<file path="config.mk">
export PLATFORM = ihp-sg13g2
export DESIGN_NAME = pio_ctrl_regs
export DESIGN_NICKNAME = d
export VERILOG_FILES = /design/src/rtl/pio_ctrl_regs.sv
export SDC_FILE = /design/constraint.sdc
export NUM_CORES = 1
export LEC_CHECK = 0
export ABC_AREA = 1
export BUFFER_PORTS_ARGS = -buffer_cell sg13g2_buf_4
export CELL_PAD_IN_SITES_DETAIL_PLACEMENT = 0
export CELL_PAD_IN_SITES_GLOBAL_PLACEMENT = 1
export CORE_MARGIN = 17
export CORE_UTILIZATION = 35
export CTS_CLUSTER_SIZE = 7
export DETAILED_ROUTE_END_ITERATION = 12
export PLACE_DENSITY_LB_ADDON = 0.1
export REMOVE_ABC_BUFFERS = 1
export SKIP_CTS_REPAIR_TIMING = 1
export SYNTH_ARGS = -nofsm -noshare
export SYNTH_HDL_FRONTEND = slang
export SYNTH_SLANG_ARGS = --single-unit
</file>
<file path="constraint.sdc">
create_clock -name clk -period 3.3 [get_ports clk]
set_input_delay 0.495 -clock clk [delete_from_list [all_inputs] [get_ports clk]]
set_output_delay 0.495 -clock clk [all_outputs]
set_load 0.005 [all_outputs]
</file>
<file path="src/rtl/pio_ctrl_regs.sv">
// PIO register slave for the SAP1 control block.
// ID/scratch, run/step/halt control, cycle counter and program-memory window.
module pio_ctrl_regs #(
    parameter logic [31:0] ID_VALUE  = 32'h5A50_0001,
    parameter logic [31:0] BAD_RDATA = 32'hDEAD_BEEF
) (
    input  logic        clk,
    input  logic        reset,
    input  logic [15:0] pio_addr,
    input  logic [31:0] pio_data_w,
    input  logic        pio_rw,
    input  logic        pio_cmd_vld,
    output logic        pio_rd_vld,
    output logic [31:0] pio_data_r,
    input  logic        core_hlt,
    output logic        core_run,
    output logic        core_clr,
    output logic        pmem_we,
    output logic [3:0]  pmem_addr,
    output logic [7:0]  pmem_wdata
);

    typedef enum logic [1:0] {
        ST_IDLE = 2'd0,
        ST_RUN  = 2'd1,
        ST_STEP = 2'd2,
        ST_HALT = 2'd3
    } state_t;

    localparam logic [15:0] ADDR_ID      = 16'h0000;
    localparam logic [15:0] ADDR_CTRL    = 16'h0004;
    localparam logic [15:0] ADDR_STATUS  = 16'h0008;
    localparam logic [15:0] ADDR_CYCLES  = 16'h000C;
    localparam logic [15:0] ADDR_SCRATCH = 16'h0010;
    localparam logic [9:0]  PMEM_PAGE    = 10'h004;

    state_t      state;
    state_t      state_next;
    logic        core_run_next;
    logic        core_clr_next;

    logic [31:0] cycles;
    logic [31:0] scratch;
    logic        pmem_err;
    logic [7:0]  pmem_shadow [16];

    logic        aligned;
    logic        hit_id;
    logic        hit_ctrl;
    logic        hit_status;
    logic        hit_cycles;
    logic        hit_scratch;
    logic        hit_pmem;
    logic        rd;
    logic        wr;
    logic        ctrl_wr;
    logic        cmd_clear;
    logic        cmd_halt;
    logic        cmd_step;
    logic        cmd_run;
    logic        pmem_open;
    logic        pmem_ok;
    logic        pmem_bad;
    logic [31:0] status_word;
    logic [31:0] rdata_next;

    // Address decode and command qualification for the current bus cycle.
    always_comb begin
        aligned     = (pio_addr[1:0] == 2'b00);
        hit_id      = (pio_addr == ADDR_ID);
        hit_ctrl    = (pio_addr == ADDR_CTRL);
        hit_status  = (pio_addr == ADDR_STATUS);
        hit_cycles  = (pio_addr == ADDR_CYCLES);
        hit_scratch = (pio_addr == ADDR_SCRATCH);
        hit_pmem    = aligned && (pio_addr[15:6] == PMEM_PAGE);
        rd          = pio_cmd_vld && pio_rw;
        wr          = pio_cmd_vld && !pio_rw;
        ctrl_wr     = wr && hit_ctrl;
        cmd_clear   = ctrl_wr && pio_data_w[3];
        cmd_halt    = ctrl_wr && pio_data_w[2];
        cmd_step    = ctrl_wr && pio_data_w[1];
        cmd_run     = ctrl_wr && pio_data_w[0];
        pmem_open   = (state == ST_IDLE) || (state == ST_HALT);
        pmem_ok     = wr && hit_pmem && pmem_open;
        pmem_bad    = wr && hit_pmem && !pmem_open;
    end

    // Control FSM next state; clear beats everything, halt beats step/run.
    always_comb begin
        state_next    = state;
        core_clr_next = cmd_clear;
        if (cmd_clear) begin
            state_next = ST_IDLE;
        end else begin
            unique case (state)
                ST_RUN: begin
                    if (cmd_halt || core_hlt) begin
                        state_next = ST_HALT;
                    end
                end
                ST_STEP: begin
                    state_next = ST_HALT;
                end
                ST_IDLE, ST_HALT: begin
                    if (cmd_halt) begin
                        state_next = state;
                    end else if (cmd_step) begin
                        state_next = ST_STEP;
                    end else if (cmd_run) begin
                        state_next = ST_RUN;
                    end
                end
                default: begin
                    state_next = ST_IDLE;
                end
            endcase
        end
        core_run_next = (state_next == ST_RUN) || (state_next == ST_STEP);
    end

    // FSM state and registered core controls.
    always_ff @(posedge clk) begin
        if (reset) begin
            state    <= ST_IDLE;
            core_run <= 1'b0;
            core_clr <= 1'b0;
        end else begin
            state    <= state_next;
            core_run <= core_run_next;
            core_clr <= core_clr_next;
        end
    end

    // Saturating run-cycle counter; clear wins over increment.
    always_ff @(posedge clk) begin
        if (reset) begin
            cycles <= 32'd0;
        end else if (cmd_clear) begin
            cycles <= 32'd0;
        end else if (core_run && (cycles != 32'hFFFF_FFFF)) begin
            cycles <= cycles + 32'd1;
        end
    end

    // Scratch register.
    always_ff @(posedge clk) begin
        if (reset) begin
            scratch <= 32'd0;
        end else if (wr && hit_scratch) begin
            scratch <= pio_data_w;
        end
    end

    // Sticky flag for program-memory writes attempted while the core runs.
    always_ff @(posedge clk) begin
        if (reset) begin
            pmem_err <= 1'b0;
        end else if (cmd_clear) begin
            pmem_err <= 1'b0;
        end else if (pmem_bad) begin
            pmem_err <= 1'b1;
        end
    end

    // Program-memory write port and its readable shadow copy.
    always_ff @(posedge clk) begin
        if (reset) begin
            pmem_we    <= 1'b0;
            pmem_addr  <= 4'd0;
            pmem_wdata <= 8'd0;
            for (int i = 0; i < 16; i++) begin
                pmem_shadow[i] <= 8'd0;
            end
        end else begin
            pmem_we <= pmem_ok;
            if (pmem_ok) begin
                pmem_addr                   <= pio_addr[5:2];
                pmem_wdata                  <= pio_data_w[7:0];
                pmem_shadow[pio_addr[5:2]]  <= pio_data_w[7:0];
            end
        end
    end

    // Read data mux; core_hlt is reported live.
    always_comb begin
        status_word       = 32'd0;
        status_word[1:0]  = state;
        status_word[8]    = core_hlt;
        status_word[9]    = pmem_err;
        rdata_next        = BAD_RDATA;
        if (hit_id) begin
            rdata_next = ID_VALUE;
        end else if (hit_ctrl) begin
            rdata_next = 32'd0;
        end else if (hit_status) begin
            rdata_next = status_word;
        end else if (hit_cycles) begin
            rdata_next = cycles;
        end else if (hit_scratch) begin
            rdata_next = scratch;
        end else if (hit_pmem) begin
            rdata_next = {24'd0, pmem_shadow[pio_addr[5:2]]};
        end
    end

    // One-cycle read response; reset drops any pending response.
    always_ff @(posedge clk) begin
        if (reset) begin
            pio_rd_vld <= 1'b0;
            pio_data_r <= 32'd0;
        end else begin
            pio_rd_vld <= rd;
            if (rd) begin
                pio_data_r <= rdata_next;
            end
        end
    end

endmodule
</file>
=== After elaboration in Yosys (flattened, before gate mapping) ===
Memories as Yosys holds them, arrays and structs flattened.
Index checks and enable logic that the tools add are counted.

* Register bits after elaboration: 115
* RAM bits: 128
* Input bits: 53
* Output and inout port bits: 48
* Logic and storage cells: 68
* Memories kept: 1

{| class="wikitable"
|+ Memory list
! memory !! words !! width !! read ports !! clocked after Yosys merged registers in !! wr ports !! line !! source
|-
| pmem_shadow || 16 || 8 || 1 || 0 || 16 || 45 || <nowiki>logic [7:0] pmem_shadow [16];</nowiki>
|}

* $add $sub $neg: 1
* Eq/ne operators: 11
* Muxes and demuxes: 20
* Reduce and logical (&&, ||, !) cells: 24

{| class="wikitable"
|+ Operators by type and width
! cell !! number
|-
| 32-bit two-way mux || 6
|-
| 32-bit by 1-bit adder with 32-bit output (second input constant) || 1
|-
| 16-bit by 4-bit equality test with 1-bit output (second input constant) || 2
|-
| 32-bit != test (second input constant) || 1
|-
| 16-bit by 3-bit equality test with 1-bit output (second input constant) || 1
|-
| 16-bit by 5-bit equality test with 1-bit output (second input constant) || 1
|-
| 16-bit logical NOT || 1
|-
| 1-bit logical AND || 13
|-
| 10-bit by 3-bit equality test with 1-bit output (second input constant) || 1
|-
| 2-bit two-way mux || 5
|-
| 8-bit two-way mux || 1
|-
| 8-bit OR reduction || 1
|-
| 2-bit equality test (second input constant) || 3
|-
| 1-bit two-way mux || 6
|-
| 2-bit case mux with 3 select lines || 1
|-
| 2-bit by 1-bit equality test with 1-bit output (second input constant) || 2
|-
| 2-bit logical NOT || 2
|-
| 4-bit two-way mux || 1
|-
| 2-bit OR reduction || 2
|-
| 1-bit logical OR || 3
|-
| 1-bit logical NOT || 2
|}

=== Longest topological paths before layout ===
Gate-level depths: netlist of run 1.

* Word-level depth: 11
* Depth in mapped cells: 18
* Gate-level depth less buffers: 17

=== Worst setup path after synthesis of run 1 ===
Ideal clock, no wire load.

* Path kind: reg2reg
* From: register cycles[0]
* To: register cycles[21]
* Setup time: 0.116 ns
* Arrival: 2.299 ns
* Data required time: 3.184 ns
* Setup slack: 0.885 ns
* Stages on the path, launching flop included: 18
* Path buffers: 2
* Clock period less this slack: 2.415 ns
* Path through: dfrbpq_1 -> nand2_2 -> nor3_2 -> nand4_1 -> nor3_2 -> nand4_1 -> nor3_2 -> nand4_1 -> nor3_2 -> nand4_1 -> nor3_2 -> nand3_1 -> nor3_2 -> nand3_1 -> buf_4 -> buf_16 -> a21oi_1 -> and2_1

* Longest elaborated chain between the ends: 2
* Elaborated cells between the ends (all ways): 3
* Classes of those cells: add/sub: 1; eq/ne: 1; reduce/logical: 1

{| class="wikitable"
|+ Ends and longest elaborated chain
! item !! line !! source
|-
| start, declared || 42 || <nowiki>logic [31:0] cycles;</nowiki>
|-
| start signal, assigned || 141 || <nowiki>cycles <= cycles + 32'd1;</nowiki>
|-
| branches (longest 2 deep; another with 32-bit by 1-bit adder with 32-bit output) || n/a ||
|}

Parallel ways; which one is timed is not known.
A chain may end at the register's enable or synchronous reset.

=== Worst setup path in the final report of run 1 ===
* From: register cycles[0]
* To: register cycles[16]

The elaborated chain is that of the path after synthesis.

==> impl_metrics.json, run 1 <==
{
  "grt_pass1_wl_mm": 75.33,
  "cts-buffers-inserted": 44,
  "dr_wl_metal4_um": 695,
  "rsz0062_at_grt": "false",
  "fin_crit_sh_pct": 88.06,
  "drc": 0,
  "detail_route.vias_per_cell": 5.631,
  "whs_path_depth": 2,
  "finalWeightedCongestion": 0.5098,
  "hold_viol": 0,
  "clockPowerShare_pct": 38.7,
  "status": "complete, no violations",
  "yosysWarningCount": 1,
  "design.core.area_sq_mm": 0.05795,
  "drv_fanout": 0,
  "hp-class": "flop to flop",
  "synth.area.top_cells": "dfrbpq_1, nand2_1, o21ai_1",
  "slowest_delay_ps": 240,
  "max_cap_viol_count": 0,
  "ys_seq_elements": 243,
  "wl_metal2_mm": 24.76,
  "setup_viol": 0,
  "antennaDiodeCount": 0,
  "yosysSeqAreaShare_pct": 57.22,
  "final_nets": 1776,
  "path_clk_slew_ps": 20,
  "p_total_w": 0.007535,
  "die_area_sq_mm": 0.07718,
  "cp-start-kind": "flop",
  "r2r_slack_ps": 390,
  "chipWidth_um": 277.8,
  "wl_mm": 50.94,
  "drt_iter0_markers": 406,
  "antenna_found_initial": 0,
  "synthCells": 1299,
  "dpl_cell_area_sq_mm": 0.02416,
  "tritoncts": "built",
  "p_sw_share_pct": 17.42,
  "worst-path-max-fanout": 8,
  "powerDensity_mw_per_mm2": 287.7,
  "cts_max_level": 3,
  "cts_root_buffer": "buf_8",
  "slew_headroom_pct": 76.99,
  "report.final.slew_viol_count": 0,
  "internal_power_w": 0.006221,
  "critPathTopFamily": "simple AND/OR/NAND/NOR gates",
  "n_tap_cell": 0,
  "hold_start": "pmem_shadow[11][2]",
  "die_h_um": 277.8,
  "critPathKind": "flop to flop",
  "grt_max_degree": 9,
  "cts_buffer_depth": 3,
  "seq_power_share_pct": 55.1,
  "worstSetupEndpointType": "flop",
  "grt_pass1_vias": 10440,
  "start_util_pct": 35.90,
  "p_switching_w": 0.001313,
  "gr-usage-all-layers_pct": 8.627,
  "p_leak_nw": 2100,
  "combPwrFrac_pct": 6.2,
  "layout-drive-gt1-share_pct": 9.438,
  "cp_data_required_time_ps": 3490,
  "reg2reg_depth": 18,
  "timing.rr.start": "cycles[0]",
  "finalCriticalPeriod_ps": 2906,
  "num_io_pins": 101,
  "wire_per_inst_um": 29.50,
  "first_pass_iters": 5,
  "ir_worst_vdd_v": 0.003762,
  "synth_top_area_share_pct": 57.22,
  "worstPathBufferInverterCount": 2,
  "syn-cell-area_sq_mm": 0.02081,
  "fill_cells": 3584,
  "area_delta_synth_final_pct": 25.87,
  "wl_metal3_mm": 25.44,
  "rows": 63,
  "cp_common_cell": "nor3_2",
  "numPortBuffers": 100,
  "cp_cell_sequence": "nand2_2, nor3_2, nand4_1, nor3_2, nand4_1, nor3_2, nand4_1, nor3_2, nand4_1, nor3_2, nand3_1, nor3_2, nand3_1, buf_1, buf_1, nand2_1, nand2_1, a21oi_1",
  "tightest_slew_ps": 577.1,
  "design_area_sq_mm": 0.02619,
  "worstPathArrival_ps": 3100,
  "ant_nets": 0,
  "hpwl_mm": 39.46,
  "clock-sinks": 243,
  "fmax_mhz": 344.1,
  "clock_skew_ps": 11.52,
  "min_to": "pmem_shadow[11][2]",
  "syn_avg_cell_area_sq_um": 16.02,
  "netlist-cell-type-count": 30,
  "crit_slowest_cell": "dfrbpq_1",
  "rr_endpoint": "cycles[16]",
  "clk_latency_ps": 310,
  "vias": 9724,
  "yosysTopAreaCell": "dfrbpq_1",
  "grt_overflow": 0
}
## sequential cells by signal, indices dropped and copies added (netlist names)
name	flops
pio_rd_vld	1
pmem_addr	4
pmem_we	1
state	2
core_run	1
pmem_err	1
scratch	32
pmem_wdata	8
pmem_shadow	128
core_clr	1
pio_data_r	32
cycles	32
## cell type report
type | count | area, sq um | share of cell area [%]
Clock inverter | 1 | 7.258 | 0.02771
Inverter | 119 | 651.4 | 2.487
Tie cell | 243 | 1764 | 6.734
Sequential cell | 243 | 11900 | 45.46
Timing Repair Buffer | 211 | 2257 | 8.619
Multi-Input combinational cell | 861 | 7579 | 28.94
Clock buffer | 49 | 2027 | 7.739
## worst max-delay path by stage
stage	startpoint	end	depth (start not counted)
3_3_place_gp	cycles[0]	cycles[16]	18
4_1_cts	cycles[0]	cycles[16]	18
3_5_place_dp	cycles[0]	cycles[16]	18
2_1_floorplan	pio_addr[2]	scratch[0]	7
5_1_grt	cycles[0]	cycles[16]	18
6_report	cycles[0]	cycles[16]	18
## through the flow
stage / hold slack (ps) / setup slack (ps) / util (%) / instances / setup TNS [ps]
finish: 286.9 / 394.0 / 45.19 / 1727 / 0
global route: 300.3 / 5.022 / 45.19 / 1727 / 0
CTS: 289.4 / 387.1 / 45.19 / 1727 / 0
detailed placement: 281.5 / 394.6 / 41.68 / 1677 / 0
global placement: 277.1 / 505.3 / 41.68 / 1677 / 0
floorplan: 268.2 / -599.4 / - / 1466 / -19180
## cells by family (layout without fill, tap and decap cells)
family | count (synthesis) | in the layout | synth area share, %
AOI/OAI and AO/OA | 432 | 432 | 19.80
xor gates and xnor gates | 9 | 9 | 0.6280
buffers and inverters | 194 | 380 | 6.323
DFF | 243 | 243 | 57.22
other | 1 | 243 | 0.03489
and+or+nand+nor | 420 | 420 | 15.99
## routing by layer
metal,vias to the layer above,part of all wire (%),global-route usage [%]
Metal5,-,0.094,0
Metal2,4403,49,18.73
Metal4,7,1.4,0.04455
Metal1,5205,-,-
Metal3,109,50,15.92
## cell usage in the layout (no fill, tap or decap), types with 10 or more instances in the layout
master / netlist / routed
nand3_1: 42 / 42
o21ai_1: 204 / 204
nand2_1: 265 / 265
buf_4: 3 / 100
a22oi_1: 75 / 75
nand4_1: 12 / 12
tiehi: 1 / 243
dfrbpq_1: 243 / 243
buf_16: 2 / 40
a21o_1: 14 / 14
nor2_1: 59 / 59
buf_1: 66 / 111
a21oi_1: 136 / 136
inv_1: 117 / 117
nor3_1: 10 / 10
## cells in the mapped netlist
cell type  instances
buf_4              3
nor2_1            59
nor3_2             6
nand2b_1           5
dfrbpq_1         243
nor3_1            10
nand2_1          265
and2_1             1
inv_1            117
buf_1             66
buf_16             2
nor2b_1            7
nor4_1             3
nand2_2            4
nand3_1           42
or4_1              2
a21oi_2            1
and3_1             2
a22oi_1           75
tiehi              1
buf_2              3
a221oi_1           2
buf_8              1
xnor2_1            9
o21ai_1          204
nand3b_1           2
a21oi_1          136
nand4_1           12
inv_2              2
a21o_1            14
## worst min-delay path, cell delays in order (launching register included)
cell	delay, ps
dfrbpq_1	170
nand2_1	40
o21ai_1	40
## power groups by stage
stage / Combinational, W / Clock (W) / Sequential [W]
after floorplan: 0.000253 / 0 / 0.00418
after global placement: 0.000467 / 0 / 0.00418
after detailed placement: 0.000468 / 0 / 0.00419
after CTS: 0.000470 / 0.00294 / 0.00415
after global routing: 0.000529 / 0.00305 / 0.00416
final: 0.000468 / 0.00291 / 0.00415
Power figures use the tool's default switching activity.
==> run 2, diff against run 1 <==
==> constraint.sdc (replaced) <==
create_clock -name clk -period 3.05 [get_ports clk]
set_input_delay 0.61 -clock clk [delete_from_list [all_inputs] [get_ports clk]]
set_output_delay 0.61 -clock clk [all_outputs]
set_load 0.005 [all_outputs]
==> run 2 against run 1 <==
  * Hold slack better by 0.73 ps
  * Total power rose by 8.3%
  * Sequential cell count is the same
  * Fmax rose by 5.9%
  * Clock skew grew 4.6 ps
  * Core utilization is 0.056 points higher
  * Sequential power increased by 8.2%
  * First-iteration DRC count is 4.2% higher
  * Sequential share of layout area down 0.057 points
  * Setup slack worse by 89 ps
  * Critical path type unchanged
  * Critical endpoint unchanged
  * Largest power group unchanged
==> impl_metrics.json, run 2 (same netlist as run 1, synthesis figures left out) <==
{
  "detail_route.vias_per_cell": 5.619,
  "grt_overflow": 0,
  "cts-buffers-inserted": 44,
  "ir_worst_vdd_v": 0.007126,
  "design.core.area_sq_mm": 0.05795,
  "path_clk_slew_ps": 20,
  "layout-drive-gt1-share_pct": 9.543,
  "layout_commonest_cell": "nand2_1",
  "first_pass_iters": 4,
  "powerDensity_mw_per_mm2": 311.3,
  "postLayoutCoreUtil_pct": 45.25,
  "n_tap_cell": 0,
  "tritoncts": "built",
  "p_leak_nw": 2108,
  "slew_headroom_pct": 81.24,
  "report.final.slew_viol_count": 0,
  "multiInputGateArea_sq_mm": 0.007579,
  "wire_per_inst_um": 29.35,
  "drc": 0,
  "num_io_pins": 101,
  "regMostFlops": "pmem_shadow",
  "start_util_pct": 35.90,
  "fin_crit_sh_pct": 89.99,
  "hp-class": "flop to flop",
  "final_nets": 1778,
  "rsz0062_at_grt": "false",
  "clock-sinks": 243,
  "critPathKind": "flop to flop",
  "tightest_slew_ps": 470.4,
  "ant_nets": 0,
  "numPortBuffers": 100,
  "p_total_w": 0.008163,
  "cp-start-kind": "flop",
  "fill_cells": 3549,
  "worst-path-max-fanout": 8,
  "drt_iter0_markers": 423,
  "r2r_slack_ps": 310,
  "placed_cells": 1678,
  "gr-usage-all-layers_pct": 8.619,
  "antenna_found_initial": 0,
  "place_ws_ps": 227.2,
  "die_h_um": 277.8,
  "timing.rr.start": "cycles[0]",
  "hold_viol": 0,
  "worstPathArrival_ps": 2920,
  "wl_mm": 50.74,
  "vias": 9716,
  "cts_max_level": 3,
  "fin_ws_ps": 305.3,
  "whs_path_depth": 2,
  "largest_register_ffs": 128,
  "die_area_sq_mm": 0.07718,
  "rr_endpoint": "cycles[16]",
  "cts_buffer_depth": 3,
  "antennaDiodeCount": 0,
  "max_cap_viol_count": 0,
  "clock_skew_ps": 16.08,
  "stdcell_count": 1729,
  "fmax_mhz": 364.3,
  "hold_start": "pmem_shadow[13][7]",
  "area_delta_synth_final_pct": 26.03,
  "setup_viol": 0,
  "worstSetupEndpointType": "flop",
  "status": "complete, no violations",
  "chipWidth_um": 277.8,
  "cp_data_required_time_ps": 3230,
  "cts_root_buffer": "buf_8",
  "finalCriticalPeriod_ps": 2745,
  "grt_max_degree": 9,
  "rows": 63,
  "grt_pass1_vias": 10450,
  "finalWeightedCongestion": 0.5137,
  "wl_metal2_mm": 24.55,
  "min_to": "pmem_shadow[13][7]",
  "layout_common_cells": "nand2_1, dfrbpq_1, tiehi, o21ai_1, a21oi_1",
  "clk_latency_ps": 320,
  "seqCellArea_sq_mm": 0.01190,
  "grt_pass1_wl_mm": 75.61,
  "wl_metal3_mm": 25.72,
  "hpwl_mm": 39.37,
  "reg2reg_depth": 18,
  "drv_fanout": 0,
  "dr_wl_metal4_um": 474
}
## run 2: cell types whose count changed in the layout (fill, tap and decap cells not counted)
cell,previous run,this run
buf_2,0,1
buf_8,9,10
## run 2: power breakdown
group	internal, W	switching (W)	total [W]
combinational	0.000173	0.000341	0.000514
clock	0.00211	0.00104	0.00316
sequential	0.00444	0.0000478	0.00449
## run 2: cell type report
cell class,instances,area share (%)
inverter,119,2.484
multi-input combinational,861,28.90
clock inverter,1,0.02768
tie,243,6.726
sequential,243,45.40
timing repair buffer,213,8.732
clock buffer,49,7.729
## run 2: worst max path at each step
stage            endpoint  slack, ps   startpoint  cells after the start
3_3_place_gp   cycles[16]        340    cycles[0]                     18
4_1_cts        cycles[16]        220    cycles[0]                     18
3_5_place_dp   cycles[16]        230    cycles[0]                     18
5_1_grt        cycles[16]          9    cycles[0]                     18
6_report       cycles[16]        310    cycles[0]                     18
2_1_floorplan  scratch[0]       -960  pio_addr[2]                      7
## run 2: metal layers
layer	up-vias	track usage, %	share of wire, %
Metal4	0	0.005568	0.93
Metal2	4405	18.65	48
Metal5	-	0	0
Metal1	5212	-	-
Metal3	99	15.99	51
## run 2: per-stage QoR
stage	cell area [sq um]	TNS [ps]	hold WS [ps]
2_1_floorplan	21900	-33470	268.2
4_1_cts	26210	0	289.9
6_report	26220	0	287.7
3_3_place_gp	24170	0	276.9
3_5_place_dp	24180	0	282.0
5_1_grt	26220	0	295.4
## run 2: worst max-delay path, cell delays in order (launching register included)
cell      delay, ps
dfrbpq_1        230
nand2_2         100
nor3_2          160
nand4_1         180
nor3_2          120
nand4_1         180
nor3_2          120
nand4_1         190
nor3_2          130
nand4_1         160
nor3_2          150
nand3_1         150
nor3_2          110
nand3_1         120
buf_1           140
buf_1           180
nand2_1          90
nand2_1          60
a21oi_1          60
